Note: the PDK is modified. The flow below ran on IHP SG13G2 with a modified .lib file, in which the cells' delays, pin capacitances and power were randomly rescaled. The results are therefore not those of the original IHP SG13G2. The other PDK files (.lef, .gds, wire RC) are unchanged.

$ cat config.mk
export PLATFORM = ihp-sg13g2
export DESIGN_NAME = alu_issue_ctrl
export DESIGN_NICKNAME = d
export VERILOG_FILES = /design/src/rtl/alu_issue_ctrl.sv
export SDC_FILE = /design/constraint.sdc
export NUM_CORES = 1
export LEC_CHECK = 0
export ABC_AREA = 1
export BUFFER_PORTS_ARGS = -buffer_cell sg13g2_buf_4
export CORE_UTILIZATION = 43
export CTS_CLUSTER_SIZE = 6
export DETAILED_ROUTE_END_ITERATION = 6
export LIB_FILES = /design/modified/sg13g2_stdcell_typ_1p20V_25C.lib
export SYNTH_ARGS = -nofsm -noshare
export SYNTH_HDL_FRONTEND = slang
export SYNTH_SLANG_ARGS = --single-unit
export TNS_END_PERCENT = 5
$ cat constraint.sdc
create_clock -name clk -period 12.64 [get_ports clk]
set_input_delay 2.528 -clock clk [delete_from_list [all_inputs] [get_ports clk]]
set_output_delay 2.528 -clock clk [all_outputs]
set_load 0.01 [all_outputs]
$ cat src/rtl/alu_issue_ctrl.sv
// Issue/writeback controller around a combinational ALU with a 2**AW x WIDTH register file.
// Optional feature macro: ALU_STICKY_OVF_EN (sticky overflow flag with clear).
module alu_issue_ctrl #(
    parameter int WIDTH = 32,
    parameter int AW    = 3
) (
    input  logic             clk,
    input  logic             rst,
    input  logic             instr_valid,
    output logic             instr_ready,
    input  logic [2:0]       instr_op,
    input  logic [AW-1:0]    instr_rd,
    input  logic [AW-1:0]    instr_rs1,
    input  logic [AW-1:0]    instr_rs2,
    output logic [WIDTH-1:0] alu_a,
    output logic [WIDTH-1:0] alu_b,
    output logic [2:0]       alu_op,
    input  logic [WIDTH-1:0] alu_r,
    input  logic             alu_ovf,
    input  logic             alu_zero,
    input  logic             alu_carry,
    input  logic             ext_we,
    input  logic [AW-1:0]    ext_waddr,
    input  logic [WIDTH-1:0] ext_wdata,
    input  logic [AW-1:0]    dbg_raddr,
    output logic [WIDTH-1:0] dbg_rdata,
    output logic             done,
    output logic [2:0]       flags,
    output logic             sticky_ovf,
    input  logic             clr_sticky
);

    localparam int NREG = 2 ** AW;

    typedef enum logic [1:0] {
        IDLE = 2'd0,
        EXEC = 2'd1,
        WB   = 2'd2
    } state_t;

    state_t state_reg, state_next;

    logic [WIDTH-1:0] rf_q [NREG];
    logic [WIDTH-1:0] alu_a_reg, alu_b_reg, result_reg;
    logic [2:0]       alu_op_reg, cap_flags_reg, flags_reg;
    logic [AW-1:0]    rd_reg;
    logic             accept;
    logic             wb_we;

    always_ff @(posedge clk or posedge rst) begin
        if (rst) begin
            state_reg <= IDLE;
        end else begin
            state_reg <= state_next;
        end
    end

    always_comb begin
        state_next  = state_reg;
        accept      = 1'b0;
        wb_we       = 1'b0;
        instr_ready = 1'b0;
        done        = 1'b0;
        unique case (state_reg)
            IDLE: begin
                instr_ready = 1'b1;
                if (instr_valid) begin
                    accept     = 1'b1;
                    state_next = EXEC;
                end
            end
            EXEC: state_next = WB;
            WB: begin
                done       = 1'b1;
                wb_we      = (rd_reg != '0);
                state_next = IDLE;
            end
            default: state_next = IDLE;
        endcase
    end

    // Register file: r0 is hardwired to zero; writeback beats an external write to the same entry.
    for (genvar gi = 0; gi < NREG; gi++) begin : g_rf
        if (gi == 0) begin : g_zero
            assign rf_q[gi] = '0;
        end else begin : g_reg
            localparam logic [AW-1:0] IDX = AW'(gi);
            logic [WIDTH-1:0] q_reg;
            always_ff @(posedge clk or posedge rst) begin
                if (rst) begin
                    q_reg <= '0;
                end else if (wb_we && rd_reg == IDX) begin
                    q_reg <= result_reg;
                end else if (ext_we && ext_waddr == IDX) begin
                    q_reg <= ext_wdata;
                end
            end
            assign rf_q[gi] = q_reg;
        end
    end

    assign dbg_rdata = rf_q[dbg_raddr];

    // Operands sample the pre-edge register contents, so a same-edge ext write is not bypassed.
    always_ff @(posedge clk or posedge rst) begin
        if (rst) begin
            alu_a_reg     <= '0;
            alu_b_reg     <= '0;
            alu_op_reg    <= '0;
            rd_reg        <= '0;
            result_reg    <= '0;
            cap_flags_reg <= '0;
            flags_reg     <= '0;
        end else begin
            if (accept) begin
                alu_a_reg  <= rf_q[instr_rs1];
                alu_b_reg  <= rf_q[instr_rs2];
                alu_op_reg <= instr_op;
                rd_reg     <= instr_rd;
            end
            if (state_reg == EXEC) begin
                result_reg    <= alu_r;
                cap_flags_reg <= {alu_ovf, alu_zero, alu_carry};
            end
            if (state_reg == WB) begin
                flags_reg <= cap_flags_reg;
            end
        end
    end

    assign alu_a  = alu_a_reg;
    assign alu_b  = alu_b_reg;
    assign alu_op = alu_op_reg;
    assign flags  = flags_reg;

`ifdef ALU_STICKY_OVF_EN
    logic sticky_ovf_reg;

    // Set has priority over clear when both land on the same edge.
    always_ff @(posedge clk or posedge rst) begin
        if (rst) begin
            sticky_ovf_reg <= 1'b0;
        end else if (state_reg == WB && cap_flags_reg[2]) begin
            sticky_ovf_reg <= 1'b1;
        end else if (clr_sticky) begin
            sticky_ovf_reg <= 1'b0;
        end
    end

    assign sticky_ovf = sticky_ovf_reg;
`else
    logic clr_sticky_unused;

    assign clr_sticky_unused = clr_sticky;
    assign sticky_ovf        = 1'b0;
`endif

endmodule
$ cat ihp-sg13g2_excerpts/config.mk
# From ihp-sg13g2/config.mk (excerpt)
# A value set with ?= is a default, which the design's own settings replace.
export DONT_USE_CELLS += \
sg13g2_lgcp_1 \
sg13g2_sighold \
sg13g2_slgcp_1 \
sg13g2_dfrbp_2
export MIN_ROUTING_LAYER    ?= Metal2
export MAX_ROUTING_LAYER    ?= Metal5
$ cat ihp-sg13g2_excerpts/tech.lef
# From ihp-sg13g2/lef/sg13g2_tech.lef (excerpt)
LAYER Metal1
  TYPE ROUTING ;
  DIRECTION HORIZONTAL ;
  PITCH 0.42 ;
  WIDTH 0.16 ;
END Metal1
LAYER Metal2
  TYPE ROUTING ;
  DIRECTION VERTICAL ;
  PITCH 0.48 ;
  WIDTH 0.20 ;
END Metal2
LAYER Metal3
  TYPE ROUTING ;
  DIRECTION HORIZONTAL ;
  PITCH 0.42 ;
  WIDTH 0.20 ;
END Metal3
LAYER Metal4
  TYPE ROUTING ;
  DIRECTION VERTICAL ;
  PITCH 0.48 ;
  WIDTH 0.20 ;
END Metal4
LAYER Metal5
  TYPE ROUTING ;
  DIRECTION HORIZONTAL ;
  PITCH 0.42 ;
  WIDTH 0.20 ;
END Metal5
# From ihp-sg13g2/lef/sg13g2_stdcell.lef (excerpt)
SITE CoreSite
  CLASS CORE ;
  SIZE 0.48 BY 3.78 ;
END CoreSite
$ cat ihp-sg13g2_excerpts/setRC.tcl
# From ihp-sg13g2/setRC.tcl (excerpt)
# Resistance in kohm and capacitance in pF, per um of wire. Final timing uses extracted values instead.
set_layer_rc -layer Metal2 -resistance 2.53519E-03 -capacitance 1.69121E-04
set_layer_rc -layer Metal3 -resistance 1.54329E-03 -capacitance 1.82832E-04
set_layer_rc -layer Metal4 -resistance 6.31424E-04 -capacitance 1.66454E-04
set_layer_rc -layer Metal5 -resistance 6.84051E-04 -capacitance 8.57431E-05
set_wire_rc -signal -resistance 2.07259E-03 -capacitance 1.73072E-04
set_wire_rc -clock -resistance 2.48603E-03 -capacitance 1.44812E-04
$ cat ihp-sg13g2_excerpts/modified/cells.lib
/* modified .lib: these are not the original PDK's values */
/* An excerpt, not the whole library; the values are the modified ones that the flow read. It holds,
   for a selection of cell families, the type with the most total area after synthesis (run 1). It
   also covers part of the worst setup path after synthesis (run 1). Delay tables are given for some
   arcs of that path, cut to the rows and columns near its slews and loads. The other tables are
   samples, cut to their first index points. Other cells, attributes and tables are omitted. */
/* /design/modified/sg13g2_stdcell_typ_1p20V_25C.lib (modified) */
library (sg13g2_stdcell_typ_1p20V_25C) {
  delay_model : table_lookup;
  capacitive_load_unit (1,pf);
  leakage_power_unit : "1pW";
  time_unit : "1ns";
  voltage_unit : "1V";
  input_threshold_pct_fall : 50;
  input_threshold_pct_rise : 50;
  nom_voltage : 1.2;
  output_threshold_pct_fall : 50;
  output_threshold_pct_rise : 50;
  slew_lower_threshold_pct_fall : 20;
  slew_lower_threshold_pct_rise : 20;
  slew_upper_threshold_pct_fall : 80;
  slew_upper_threshold_pct_rise : 80;
  power_lut_template (POWER_7x7ds1) {
    variable_1 : input_transition_time;
    variable_2 : total_output_net_capacitance;
  }
  lu_table_template (TIMING_DELAY_7x7ds1) {
    variable_1 : input_net_transition;
    variable_2 : total_output_net_capacitance;
  }
  power_lut_template (passive_POWER_7x1ds1) {
    variable_1 : input_transition_time;
  }
  cell (sg13g2_a21oi_1) {
    area : 9.072;
    cell_leakage_power : 80.1339;
    pin (Y) {
      direction : "output";
      function : "!((A1*A2)+B1)";
      timing () {
        related_pin : "A2";
        timing_sense : negative_unate;
        timing_type : combinational;
        cell_fall (TIMING_DELAY_7x7ds1) {
          index_1 ("0.0186, 0.0966");
          index_2 ("0.001, 0.0234");
          values ( \
            "0.0585934, 0.185246", \
            "0.0971838, 0.235281" \
          );
        }
      }
    }
    pin (A1) {
      direction : "input";
      capacitance : 0.00295364;
    }
    pin (A2) {
      direction : "input";
      capacitance : 0.0029885;
    }
    pin (B1) {
      direction : "input";
      capacitance : 0.00282072;
    }
  }
  cell (sg13g2_and2_1) {
    area : 9.072;
    cell_leakage_power : 63.3006;
    pin (X) {
      direction : "output";
      function : "(A*B)";
      timing () {
        related_pin : "A";
        timing_sense : positive_unate;
        timing_type : combinational;
        cell_rise (TIMING_DELAY_7x7ds1) {
          index_1 ("0.0186, 0.0966, 0.174");
          index_2 ("0.001, 0.0234, 0.039");
          values ( \
            "0.0603307, 0.122925, 0.162694", \
            "0.0896234, 0.153103, 0.192804", \
            "0.108846, 0.173077, 0.212984" \
          );
        }
      }
    }
    pin (A) {
      direction : "input";
      capacitance : 0.00249171;
    }
    pin (B) {
      direction : "input";
      capacitance : 0.0024854;
    }
  }
  cell (sg13g2_buf_2) {
    area : 9.072;
    pin (X) {
      direction : "output";
      function : "A";
      timing () {
        related_pin : "A";
        timing_sense : positive_unate;
        timing_type : combinational;
        cell_fall (TIMING_DELAY_7x7ds1) {
          index_1 ("0.0186, 0.0966");
          index_2 ("0.001, 0.0468, 0.078");
          values ( \
            "0.0708153, 0.142179, 0.182939", \
            "0.112901, 0.185773, 0.226632" \
          );
        }
      }
    }
    pin (A) {
      direction : "input";
      capacitance : 0.00272403;
    }
  }
  cell (sg13g2_buf_8) {
    area : 23.5872;
    cell_leakage_power : 304.784;
    pin (X) {
      direction : "output";
      function : "A";
    }
    pin (A) {
      direction : "input";
      capacitance : 0.00890841;
    }
  }
  cell (sg13g2_dfrbpq_1) {
    area : 48.9888;
    cell_leakage_power : 219.522;
    pin (Q) {
      direction : "output";
      function : "IQ";
      timing () {
        related_pin : "CLK";
        timing_sense : non_unate;
        timing_type : rising_edge;
        cell_rise (TIMING_DELAY_7x7ds1) {
          index_1 ("0.0186, 0.0966");
          index_2 ("0.001, 0.0234, 0.039");
          values ( \
            "0.159438, 0.225987, 0.270169", \
            "0.197761, 0.264896, 0.309197" \
          );
        }
      }
    }
    pin (CLK) {
      direction : "input";
      capacitance : 0.00329592;
      internal_power () {
        rise_power (passive_POWER_7x1ds1) {
          index_1 ("0.0186, 0.0966, 0.174");
          values ( \
            "0.00729089, 0.00703593, 0.00705335" \
          );
        }
      }
    }
    pin (D) {
      direction : "input";
      capacitance : 0.00168935;
    }
    pin (RESET_B) {
      direction : "input";
      capacitance : 0.00605313;
    }
    ff (IQ,IQN) {
      clear : "RESET_B'";
      clocked_on : "CLK";
      next_state : "D";
    }
  }
  cell (sg13g2_inv_1) {
    area : 5.4432;
    cell_leakage_power : 47.2524;
    pin (Y) {
      direction : "output";
      function : "!(A)";
      timing () {
        related_pin : "A";
        timing_sense : negative_unate;
        timing_type : combinational;
        cell_rise (TIMING_DELAY_7x7ds1) {
          index_1 ("0.0186, 0.0966, 0.174");
          index_2 ("0.001, 0.0234, 0.039");
          values ( \
            "0.0289962, 0.119705, 0.180673", \
            "0.0561651, 0.179604, 0.243002", \
            "0.0697376, 0.227052, 0.297844" \
          );
        }
      }
    }
    pin (A) {
      direction : "input";
      capacitance : 0.00301082;
    }
  }
  cell (sg13g2_mux2_1) {
    area : 18.144;
    cell_leakage_power : 93.6088;
    pin (X) {
      direction : "output";
      function : "(!S*A0)+(S*A1)";
      timing () {
        related_pin : "A0";
        timing_sense : positive_unate;
        timing_type : combinational;
        cell_rise (TIMING_DELAY_7x7ds1) {
          index_1 ("0.0186, 0.0966");
          index_2 ("0.001, 0.0234, 0.039");
          values ( \
            "0.0948702, 0.179673, 0.232977", \
            "0.137516, 0.222718, 0.276138" \
          );
        }
      }
    }
    pin (A0) {
      direction : "input";
      capacitance : 0.00300299;
    }
    pin (A1) {
      direction : "input";
      capacitance : 0.00311538;
    }
    pin (S) {
      direction : "input";
      capacitance : 0.00545433;
    }
  }
  cell (sg13g2_nand2_1) {
    area : 7.2576;
    cell_leakage_power : 38.1854;
    pin (Y) {
      direction : "output";
      function : "!(A*B)";
      timing () {
        related_pin : "A";
        timing_sense : negative_unate;
        timing_type : combinational;
        cell_rise (TIMING_DELAY_7x7ds1) {
          index_1 ("0.0186, 0.0966");
          index_2 ("0.001, 0.0234");
          values ( \
            "0.0222636, 0.0851231", \
            "0.0428315, 0.126923" \
          );
        }
      }
    }
    pin (A) {
      direction : "input";
      capacitance : 0.00314566;
    }
    pin (B) {
      direction : "input";
      capacitance : 0.00324615;
    }
  }
  cell (sg13g2_nor2_1) {
    area : 7.2576;
    cell_leakage_power : 46.4372;
    pin (Y) {
      direction : "output";
      function : "!(A+B)";
      timing () {
        related_pin : "B";
        timing_sense : negative_unate;
        timing_type : combinational;
        cell_rise (TIMING_DELAY_7x7ds1) {
          index_1 ("0.0186, 0.0966");
          index_2 ("0.001, 0.0234");
          values ( \
            "0.0294183, 0.139344", \
            "0.0484042, 0.168646" \
          );
        }
      }
      internal_power () {
        related_pin : "B";
        rise_power (POWER_7x7ds1) {
          index_1 ("0.0186, 0.0966, 0.174");
          index_2 ("0.001, 0.0234");
          values ( \
            "0.00203968, 0.00242118", \
            "0.00196351, 0.00218989", \
            "0.00210421, 0.0021697" \
          );
        }
      }
    }
    pin (A) {
      direction : "input";
      capacitance : 0.00352719;
    }
    pin (B) {
      direction : "input";
      capacitance : 0.00338611;
    }
  }
  cell (sg13g2_o21ai_1) {
    area : 9.072;
    cell_leakage_power : 69.652;
    pin (Y) {
      direction : "output";
      function : "!((A1+A2)*B1)";
      timing () {
        related_pin : "A1";
        timing_sense : negative_unate;
        timing_type : combinational;
        cell_rise (TIMING_DELAY_7x7ds1) {
          index_1 ("0.0186, 0.0966");
          index_2 ("0.001, 0.0234, 0.039");
          values ( \
            "0.0507995, 0.169957, 0.251548", \
            "0.0724647, 0.194584, 0.276391" \
          );
        }
      }
      internal_power () {
        related_pin : "B1";
        rise_power (POWER_7x7ds1) {
          index_1 ("0.0186, 0.0966");
          index_2 ("0.001, 0.0234, 0.039");
          values ( \
            "0.00107021, 0.00139475, 0.00138993", \
            "0.000973288, 0.00124559, 0.00127022" \
          );
        }
      }
    }
    pin (A1) {
      direction : "input";
      capacitance : 0.00360756;
    }
    pin (A2) {
      direction : "input";
      capacitance : 0.00357444;
    }
    pin (B1) {
      direction : "input";
      capacitance : 0.0034343;
    }
  }
  cell (sg13g2_tielo) {
    area : 7.2576;
    cell_leakage_power : 28.3455;
    pin (L_LO) {
      direction : "output";
      function : "0";
    }
  }
}
(results with the modified .lib)
After elaboration in Yosys (flattened, before gate mapping)
Index checks and enable logic that the tools add are counted.
- bits in registers: 334
- input bits: 90
- word-level logic and storage cells: 91
- order comparisons: 3
- equality and inequality tests: 17
- multiplexer cells: 30
- bitwise gates (word level): 3
- reductions and logical operators: 23
- operator list (kind ; number):
    $mux W32 ; 20
    $bmux W32 S3 ; 3
    $eq A3 B3 Y1 const B ; 8
    $logic_and A1 B1 Y1 ; 14
    $reduce_bool A2 Y1 ; 7
    $eq A3 B2 Y1 const B ; 4
    $ge A4 B4 Y1 const B ; 3
    $not A3 Y4 ; 3
    $eq A3 B1 Y1 const B ; 2
    $mux W1 ; 5
    $pmux W2 S2 ; 1
    $reduce_bool A3 Y1 ; 1
    $eq A2 B1 Y1 const B ; 1
    $eq A2 B2 Y1 const B ; 1
    $logic_not A2 Y1 ; 1
    $mux W2 ; 1
    $ne A2 B2 Y1 const B ; 1

Logic depth before layout (Yosys ltp)
Gate-level depths: netlist (run 1).
- word-level depth: 4
- depth in mapped cells: 10
- depth with buffers taken out: 7

Worst setup path after synthesis (run 1)
No wires, ideal clock.
- kind: input port to output port
- from: input port dbg_raddr[0]
- to: output port dbg_rdata[10]
- data arrival time: 3.156 ns
- required time: 10.112 ns
- slack: 6.956 ns
- stages on the path: 6
- path buffers: 3
- path through: buf_2 > buf_2 > buf_2 > o21ai_1 > a21oi_1 > nor2_1
- cells in the longest elaborated chain, start to end: 4
- RTL lines (item ; RTL line ; source):
    start, declared ; 25 ; input logic [AW-1:0] dbg_raddr,
    $not A3 Y4 (implied by the code) ; 102 ; assign dbg_rdata = rf_q[dbg_raddr];
    $bmux W32 S3 ; 102 ;
    $mux W32 (implied by the code) (2 in series) ; 102 ;
    end, declared ; 26 ; output logic [WIDTH-1:0] dbg_rdata,
No other way between the ends. The select of a mux whose other input is x is not followed.

Worst setup path in the final report (run 1)
- from: input port dbg_raddr[1]
- to: output port dbg_rdata[26]
Same word-level chain as after synthesis.

The excerpt's cells in the synthesized netlist (run 1)
- cells by type (cell ; number ; area of all instances (um^2)):
    dfrbpq_1 ; 334 ; 16362.3
    nor2_1 ; 902 ; 6546.4
    o21ai_1 ; 640 ; 5806.1
    nand2_1 ; 588 ; 4267.5
    buf_8 ; 56 ; 1320.9
    inv_1 ; 196 ; 1066.9
    buf_2 ; 116 ; 1052.4
    a21oi_1 ; 64 ; 580.6
    mux2_1 ; 12 ; 217.7
    and2_1 ; 1 ; 9.1
    tielo ; 1 ; 7.3
    other types (13) ; 529 ; 5122.1
    total ; 3439 ; 42359.0

Slew, load and delay along the worst setup path after synthesis (run 1)
No wires, ideal clock.
- kind: input port to output port
- input arrival: 2.5280 ns
- arc by arc (cell ; timing arc ; edge in and out ; slew at the input (ns) ; fanout ; load capacitance (pF) ; cell delay (ns) ; arrival at the output (ns)):
    buf_2 ; A -> X ; fall -> fall ; 0.0000 ; 6 ; 0.0186 ; 0.0881 ; 2.6161
    buf_2 ; A -> X ; fall -> fall ; 0.0473 ; 10 ; 0.0285 ; 0.1295 ; 2.7456
    buf_2 ; A -> X ; fall -> fall ; 0.0651 ; 10 ; 0.0351 ; 0.1497 ; 2.8953
    o21ai_1 ; A1 -> Y ; fall -> rise ; 0.0763 ; 1 ; 0.0030 ; 0.0778 ; 2.9732
    a21oi_1 ; A2 -> Y ; rise -> fall ; 0.0541 ; 1 ; 0.0033 ; 0.0897 ; 3.0628
    nor2_1 ; B -> Y ; fall -> rise ; 0.0834 ; 1 ; 0.0100 ; 0.0928 ; 3.1556
- data arrival time: 3.1556 ns
- required time: 10.1120 ns
- slack: 6.9564 ns

(results with the modified .lib)
==> results.toml, run 1 <==
[grt]
grt.total_usage_pct = 12.1
grt_overflow_total = 0
grt_max_degree = 9
antenna_found_initial = 0
grt_pass1_wl_um = 170000
grt_pass1_vias = 22740

[floorplanning]
io_pins = 195
taps = 0
die_h_um = 349
die_w_um = 349
die-area_sq_mm = 0.122
coreArea_sq_mm = 0.0972
start_util_pct = 43.6
rows = 82

[yosys]
syn_area_sq_mm = 0.0424
yosys_warnings = 1
ys_top_cells_by_area = "dfrbpq_1, nor2_1, o21ai_1"
yosys.area.top_type = "dfrbpq_1"
synth-seq-cells = 334
ys_types = 24
syn_avg_cell_area_sq_um = 12.3
synthCells = 3439
ys_seq_area_share_pct = 38.6
synthesis.nets = 3529
synth_top_area_share_pct = 38.6

[clock_network]
clock-root-buffer = "buf_16"
cts_hold_buf = 0
cts_tree = "built"
clk_latency_ns = 0.36
cts_sinks = 334
clockBufferDepth = 3
post_cts_resized = 0
h-tree-depth = 3
cts.clk_slew.worst_paths_ns = 0.03
cts_made_buffers = 65
cts_setup_buffers = 0

[worst_setup_path]
crit_family = "buffers and inverters"
reg2reg_depth = 6
crit_cells = 10
path_max_fanout = 8
end_kind = "output pin"
max_stage_delay_ns = 0.27
cp_slowest_cell = "buf_1"
path_common_cell = "buf_1"
required_ns = 10.11
critPathBufInv = 8
cp-start-kind = "input pin"
crit_chain = "buf_4, buf_1, buf_1, buf_1, buf_1, buf_1, buf_1, a21oi_1, nor2_1, buf_4"
path_class = "in2out"
worst_ep_arrival_time_ns = 4.50

[power]
sw_frac_of_total_pct = 33.3
internal_power_uw = 2440
p_per_area_mw_per_mm2 = 77.7
power.total_uw = 3660
vdd_ir_drop_max_v = 0.00299
switching_power_uw = 1220
clockPowerShare_pct = 33.1
power_frac_seq_pct = 44.4
comb_power_share_pct = 22.5
leakagePower_uw = 1.63

[sta]
worst_pin_slew_ns = 0.477
drv_fanout = 0
setup_viol_count_final = 0
relSlewSlack_pct = 81.0
post-route-period-util_pct = 55.6
finalClockSkew_ns = 0.0114
max_freq_ghz = 0.142
setup_tns_ns = 0
maxSlewViolCount = 0
whs_ns = 0.284
finalCriticalPeriod_ns = 7.02
rsz0062_at_grt = "false"
hold_violations = 0

[route]
wirelength_um = 116000
ant_nets = 0
vias_per_cell = 6.24
vias = 23650
drc = 0
dr.pass1.iters = 5
wl_per_cell_um = 30.6
first_iter_violations = 1590

[status]
status = "finished, final reports clean"

[finish]
drive_above_1_share_pct = 8.16
largest_reg_flops = 224
fillers = 6012
fin_cells = 3789
n_antenna_cell = 0
finalNetCount = 3880
area.growth.synth_to_final_pct = 11.3

[placed_design]
dp_hpwl_um = 93900
place_inst = 3723
gp_congestion = 0.503
port_buffers = 192

[worst_hold_path]
min_path_type = "reg2reg"
min_path_cells = 2

[run]
maxCapViolations = 0
## cell type report
class                      instances  area [sq um]  share of cell area (%)
tie                                1          7.26                  0.0154
multi-input combinational       2581         20900                    44.4
inverter                         206          1150                    2.43
clock buffer                      65          2950                    6.26
sequential                       334         16400                    34.7
timing repair buffer             601          5760                    12.2
clock inverter                     1          7.26                  0.0154
## per-stage QoR
step           util (%)  cell area [sq um]  setup WS, ns
6_report           48.5              47100          5.62
5_1_grt            48.5              47100          5.43
4_1_cts            48.5              47100          5.64
3_5_place_dp       45.5              44200          5.66
3_3_place_gp       45.5              44200          5.67
2_1_floorplan         -              42400         0.460
## cell usage in the layout (no fill, tap or decap)
master,instances
nor2_1,902
buf_4,192
buf_1,409
tielo,1
nor2_2,10
buf_16,65
nor2b_1,3
inv_4,2
and2_1,1
a21oi_1,64
o21ai_1,640
nor3_2,1
nand2b_1,8
mux2_1,12
nor2b_2,1
nand3_1,96
inv_2,9
nand2_2,29
nor3_1,226
nand2_1,588
dfrbpq_1,334
inv_1,196
## kinds of logic after synthesis
group,count (synthesis),share of synthesized area [%]
simple gates,1865,33.8
compound gates,704,15.1
buf+inv,523,12.0
flops,334,38.6
mux,12,0.514
other cells,1,0.0171
## power by group through the flow
stage	sequential [uW]	clock (uW)	combinational (uW)
final	1630	1210	824
after floorplan	1540	0	542
after global routing	1660	1250	920
after detailed placement	1630	0	816
after CTS	1620	1210	821
after global placement	1620	0	804
## synth_stat cells, drive strengths merged
library cell / instances
nor2: 912
and2: 1
nand2: 617
o21ai: 640
buf: 317
mux2: 12
tielo: 1
inv: 206
nand2b: 8
nor3: 227
dfrbpq: 334
a21oi: 64
nor2b: 4
nand3: 96
## worst paths after layout
kind,from,slack [ns],endpoint
setup / recovery,dbg_raddr[1],5.62,dbg_rdata[26]
hold / removal,alu_b[14]$_DFFE_PP0P_,0.28,alu_b[14]$_DFFE_PP0P_
setup reg to reg,rd_reg[0]$_DFFE_PP0P_,10.34,g_rf[2].g_reg.q_reg[12]$_DFFE_PP0P_
hold reg to reg,alu_b[14]$_DFFE_PP0P_,0.28,alu_b[14]$_DFFE_PP0P_
max in group asynchronous,rst,7.91,g_rf[1].g_reg.q_reg[19]$_DFFE_PP0P_
min in group asynchronous,rst,2.67,flags[0]$_DFFE_PP0P_
## worst min-delay path: cells and delay by family (launching register included)
family / cells / cell delay [ns]
AOI/OAI and AO/OA: 1 / 0.03
DFF: 1 / 0.18
and+or+nand+nor: 1 / 0.04
## metal layers
metal	wire [um]	GRT usage [%]	vias to the layer above
Metal3	57700	22.1	828
Metal4	5790	0.304	37
Metal1	-	-	11990
Metal2	51700	26.3	10795
Metal5	605	0.168	-
(Power assumes the default switching activity.)
==> inputs of run 2 (changes only) <==
==> constraint.sdc (replaced) <==
create_clock -name clk -period 6.5 [get_ports clk]
set_input_delay 1.3 -clock clk [delete_from_list [all_inputs] [get_ports clk]]
set_output_delay 1.3 -clock clk [all_outputs]
set_load 0.01 [all_outputs]
(results with the modified .lib)
==> run 2 against run 1 <==
Final area rose by 0.11%. Critical endpoint unchanged. Combinational power increased by 93%. Non-clock buffer count rose by 7. Global-route usage barely moved. Register-to-register slack worse by 6.0 ns. Clock power grew 94%. Hold slack improved by 0.00098 ns. First-iteration DRC count increased by 0.57%. Via count hardly changed.
==> results.toml, run 2 (synthesized netlist as in run 1, its figures left out) <==
[sta]
maxSlewViolCount = 0
finalCriticalPeriod_ns = 4.49
hold_violations = 0
max_freq_ghz = 0.223
relSlewSlack_pct = 79.4
finalClockSkew_ns = 0.0108
post-route-period-util_pct = 69.0
whs_ns = 0.285
rsz0062_at_grt = "false"
worst_pin_slew_ns = 0.517
drv_fanout = 0
setup_tns_ns = 0
setup_viol_count_final = 0
worst_slack_ns = 2.01

[clock_network]
h-tree-depth = 3
cts_tree = "built"
cts_made_buffers = 65
cts_hold_buf = 0
clock-root-buffer = "buf_16"
cts_setup_buffers = 0
clk_latency_ns = 0.36
cts_sinks = 334
cts.clk_slew.worst_paths_ns = 0.03
post_cts_resized = 0
clockBufferDepth = 3

[worst_setup_path]
path_class = "in2out"
cp-start-kind = "input pin"
r2r_start = "state_reg[1]$_DFFE_PP0P_"
endpoint = "dbg_rdata[26]"
path_max_fanout = 8
rrSetupSlack_ns = 4.37
required_ns = 5.20
r2r_end = "g_rf[6].g_reg.q_reg[12]$_DFFE_PP0P_"
reg2reg_depth = 11
cp-startpoint = "dbg_raddr[1]"
end_kind = "output pin"
worst_ep_arrival_time_ns = 3.19

[grt]
grt.total_usage_pct = 12.2
grt_overflow_total = 0
antenna_found_initial = 0
grt_pass1_wl_um = 171000
grt_pass1_vias = 23111
grt_max_degree = 9

[placed_design]
pre_cts_ws_ns = 2.08
port_buffers = 192
gp_congestion = 0.503
dp_hpwl_um = 94000

[floorplanning]
die-area_sq_mm = 0.122
io_pins = 195
start_util_pct = 43.6
die_h_um = 349
die_w_um = 349
rows = 82
coreArea_sq_mm = 0.0972
taps = 0

[route]
drc = 0
dr_wl_metal4_um = 6280
wirelength_um = 116000
dr.pass1.iters = 6
wl_per_cell_um = 30.5
ant_nets = 0
vias = 23634
dr_wl_metal3_um = 57700
first_iter_violations = 1599
wl_metal2_um = 51500
vias_per_cell = 6.23

[finish]
finalNetCount = 3887
mostFrequentLayoutCells = "nor2_1, o21ai_1, nand2_1, buf_1, dfrbpq_1"
area.growth.synth_to_final_pct = 11.4
largest_reg_flops = 224
n_antenna_cell = 0
layout_commonest_cell = "nor2_1"
drive_above_1_share_pct = 8.17
postLayoutCoreUtil_pct = 48.6

[worst_hold_path]
min_path_type = "reg2reg"
min_path_cells = 2

[run]
maxCapViolations = 0

[status]
status = "finished, final reports clean"

[power]
p_per_area_mw_per_mm2 = 151
leakagePower_uw = 1.63
vdd_ir_drop_max_v = 0.00373
run 2: layer usage:
| metal | track usage, % | up-vias | share of wire, % |
|---|---|---|---|
| Metal1 | - | 11972 | - |
| Metal2 | 26.6 | 10800 | 44 |
| Metal3 | 22.0 | 836 | 50 |
| Metal4 | 0.374 | 26 | 5.4 |
| Metal5 | 0.0702 | - | 0.28 |
run 2: final cells by class:
| type | instances | area [sq um] |
|---|---|---|
| clock inverters | 1 | 7.26 |
| multi-input cells | 2581 | 20900 |
| clock buffers | 65 | 2950 |
| tie cells | 1 | 7.26 |
| fillers | 6019 | 50000 |
| repair buffers | 608 | 5810 |
| flip-flops and latches | 334 | 16400 |
| inverters | 206 | 1150 |
run 2: worst min-delay path by stage:
stage	from	to
after detailed placement	alu_a[18]$_DFFE_PP0P_	alu_a[18]$_DFFE_PP0P_
after global placement	alu_a[15]$_DFFE_PP0P_	alu_a[15]$_DFFE_PP0P_
after global routing	alu_a[6]$_DFFE_PP0P_	alu_a[6]$_DFFE_PP0P_
after floorplan	g_rf[1].g_reg.q_reg[31]$_DFFE_PP0P_	g_rf[1].g_reg.q_reg[31]$_DFFE_PP0P_
after CTS	alu_a[18]$_DFFE_PP0P_	alu_a[18]$_DFFE_PP0P_
final	alu_a[14]$_DFFE_PP0P_	alu_a[14]$_DFFE_PP0P_
run 2: stage by stage:
step                instance area (sq um)  cells  total power [uW]
finish                              47200   3796              7100
global placement                    44200   3730              4720
detailed placement                  44200   3730              4750
floorplan                           42400   3439              4010
global route                        47200   3796              7460
CTS                                 47200   3796              7080
run 2: report_power, final:
part / internal, uW / total, uW / switching, uW
clock network: 1590 / 2350 / 752
registers: 2540 / 3160 / 623
logic: 617 / 1590 / 978
run 2: worst max-delay path: stages:
cell and delay, ns:
buf_4 0.11, buf_1 0.22, buf_1 0.21, buf_1 0.23, buf_1 0.24, buf_1 0.24, buf_1 0.24, o21ai_1 0.07
a21oi_1 0.10, nor2_1 0.05, nor2_1 0.06, buf_4 0.12
==> inputs of run 3 (changes only) <==
==> constraint.sdc (replaced) <==
create_clock -name clk -period 4.7 [get_ports clk]
set_input_delay 0.94 -clock clk [delete_from_list [all_inputs] [get_ports clk]]
set_output_delay 0.94 -clock clk [all_outputs]
set_load 0.01 [all_outputs]
(results with the modified .lib)
==> run 3 against run 2 <==
Clock skew shrank 0.0024 ns. Count of clock-buffer cells in the layout is the same. Critical path depth shrank 1. Sequential share of layout area is essentially flat. Sequential power rose by 39%. Largest cell class unchanged.
==> results.toml, run 3 (synthesized netlist as in run 1, its figures left out) <==
[power]
leakagePower_uw = 1.63
switching_power_uw = 3260
vdd_ir_drop_max_v = 0.0183
power_frac_seq_pct = 44.6
clockPowerShare_pct = 32.9
sw_frac_of_total_pct = 33.2
internal_power_uw = 6570
p_per_area_mw_per_mm2 = 208
comb_power_share_pct = 22.4

[worst_hold_path]
hold_end = "alu_a[24]$_DFFE_PP0P_"
min_path_type = "reg2reg"
min_path_cells = 2
worstHoldStart = "alu_a[24]$_DFFE_PP0P_"

[sta]
relSlewSlack_pct = 71.6
rsz0062_at_grt = "false"
setup_tns_ns = 0
setup_viol_count_final = 0
whs_ns = 0.285
finalClockSkew_ns = 0.00838
drv_fanout = 0
max_freq_ghz = 0.281
worst_pin_slew_ns = 0.712
maxSlewViolCount = 0
hold_violations = 0
finalCriticalPeriod_ns = 3.56
post-route-period-util_pct = 75.8

[route]
first_iter_violations = 1466
dr.pass1.iters = 5
wirelength_um = 115000
ant_nets = 0
vias = 23516
vias_per_cell = 6.19
wl_per_cell_um = 30.2
drc = 0

[placed_design]
port_buffers = 192
gp_congestion = 0.505
place_inst = 3736
dp_hpwl_um = 93300
postPlaceCellArea_sq_mm = 0.0443

[floorplanning]
start_util_pct = 43.6
taps = 0
die_w_um = 349
rows = 82
io_pins = 195
coreArea_sq_mm = 0.0972
die_h_um = 349
die-area_sq_mm = 0.122

[finish]
n_antenna_cell = 0
drive_above_1_share_pct = 8.23
fillers = 6043
area.growth.synth_to_final_pct = 11.5
regArea_sq_mm = 0.0164
mostFrequentLayoutCells = "nor2_1, o21ai_1, nand2_1, buf_1, dfrbpq_1"
fin_cells = 3802
final_cell_area_sq_mm = 0.0472
multi_input_area_sq_mm = 0.0209
largest_reg_flops = 224
layout_commonest_cell = "nor2_1"
finalNetCount = 3893

[clock_network]
cts_setup_buffers = 0
cts_sinks = 334
post_cts_resized = 0
clk_latency_ns = 0.35
cts_hold_buf = 0
h-tree-depth = 3
clockBufferDepth = 3
clock-root-buffer = "buf_16"
cts_tree = "built"
cts_made_buffers = 65
cts.clk_slew.worst_paths_ns = 0.03

[status]
status = "finished, final reports clean"

[grt]
antenna_found_initial = 0
grt.total_usage_pct = 12.1
grt_pass1_vias = 22767
grt_max_degree = 9
grt_overflow_total = 0
grt_pass1_wl_um = 169000

[worst_setup_path]
crit_family = "buffers and inverters"
r2r_start = "state_reg[1]$_DFFE_PP0P_"
max_stage_delay_ns = 0.24
path_common_cell = "buf_1"
worst_ep_arrival_time_ns = 2.62
end_kind = "output pin"
required_ns = 3.76
cp_slowest_cell = "buf_1"
r2r_end = "g_rf[5].g_reg.q_reg[9]$_DFFE_PP0P_"
path_max_fanout = 8
path_class = "in2out"
cp-start-kind = "input pin"
rrSetupSlack_ns = 2.48
reg2reg_depth = 12
critPathBufInv = 7
crit_chain = "buf_4, buf_1, buf_1, buf_1, buf_1, buf_1, o21ai_1, a21oi_1, nor2_1, nor2_1, buf_4"

[run]
maxCapViolations = 0
==> run 3: cell types whose count changed in the layout (fill, tap and decap cells not counted) <==
cell	delta
buf_1	+3
buf_2	+2
buf_4	+1
inv_2	-1
inv_4	+1
==> run 3: stage by stage <==
stage / power (uW) / worst slack [ns] / utilization, %
after floorplan: 5510 / 1.14 / -
after global placement: 6530 / 1.18 / 45.6
final: 9840 / 1.14 / 48.6
after CTS: 9820 / 1.20 / 48.6
after detailed placement: 6570 / 1.20 / 45.6
after global routing: 10300 / 0.992 / 48.6
==> run 3: power by group through the flow <==
stage | Clock (uW) | Sequential (uW) | Combinational, uW
after global placement | 0 | 4380 | 2150
after detailed placement | 0 | 4380 | 2190
after CTS | 3240 | 4370 | 2200
final | 3240 | 4390 | 2210
after floorplan | 0 | 4050 | 1460
after global routing | 3350 | 4490 | 2490
==> run 3: per-layer routing <==
layer	track usage, %	routed length (um)	vias to the layer above	share of wire (%)
Metal1	-	-	11999	-
Metal2	26.9	51900	10707	45
Metal3	21.6	57300	802	50
Metal4	0.163	5630	8	4.9
Metal5	0.0365	111	-	0.097
==> run 3: worst max path at each step <==
stage	startpoint	end	slack (ns)	cells after the start
3_5_place_dp	dbg_raddr[1]	dbg_rdata[23]	1.20	11
5_1_grt	dbg_raddr[1]	dbg_rdata[23]	0.99	11
2_1_floorplan	rst	alu_a[0]$_DFFE_PP0P_	1.14	1
6_report	dbg_raddr[1]	dbg_rdata[25]	1.14	11
3_3_place_gp	dbg_raddr[1]	dbg_rdata[23]	1.18	11
4_1_cts	dbg_raddr[1]	dbg_rdata[23]	1.20	11
==> run 3: cell type report <==
type                       count  share of cell area, %
sequential                   334                   34.6
clock buffer                  65                   6.24
timing repair buffer         614                   12.4
tie                            1                 0.0154
inverter                     206                   2.44
clock inverter                 1                 0.0154
multi-input combinational   2581                   44.2
==> run 3: worst min-delay path, cell delays in order (launching register included) <==
cell,delay (ns)
dfrbpq_1,0.18
nand2_1,0.04
o21ai_1,0.03
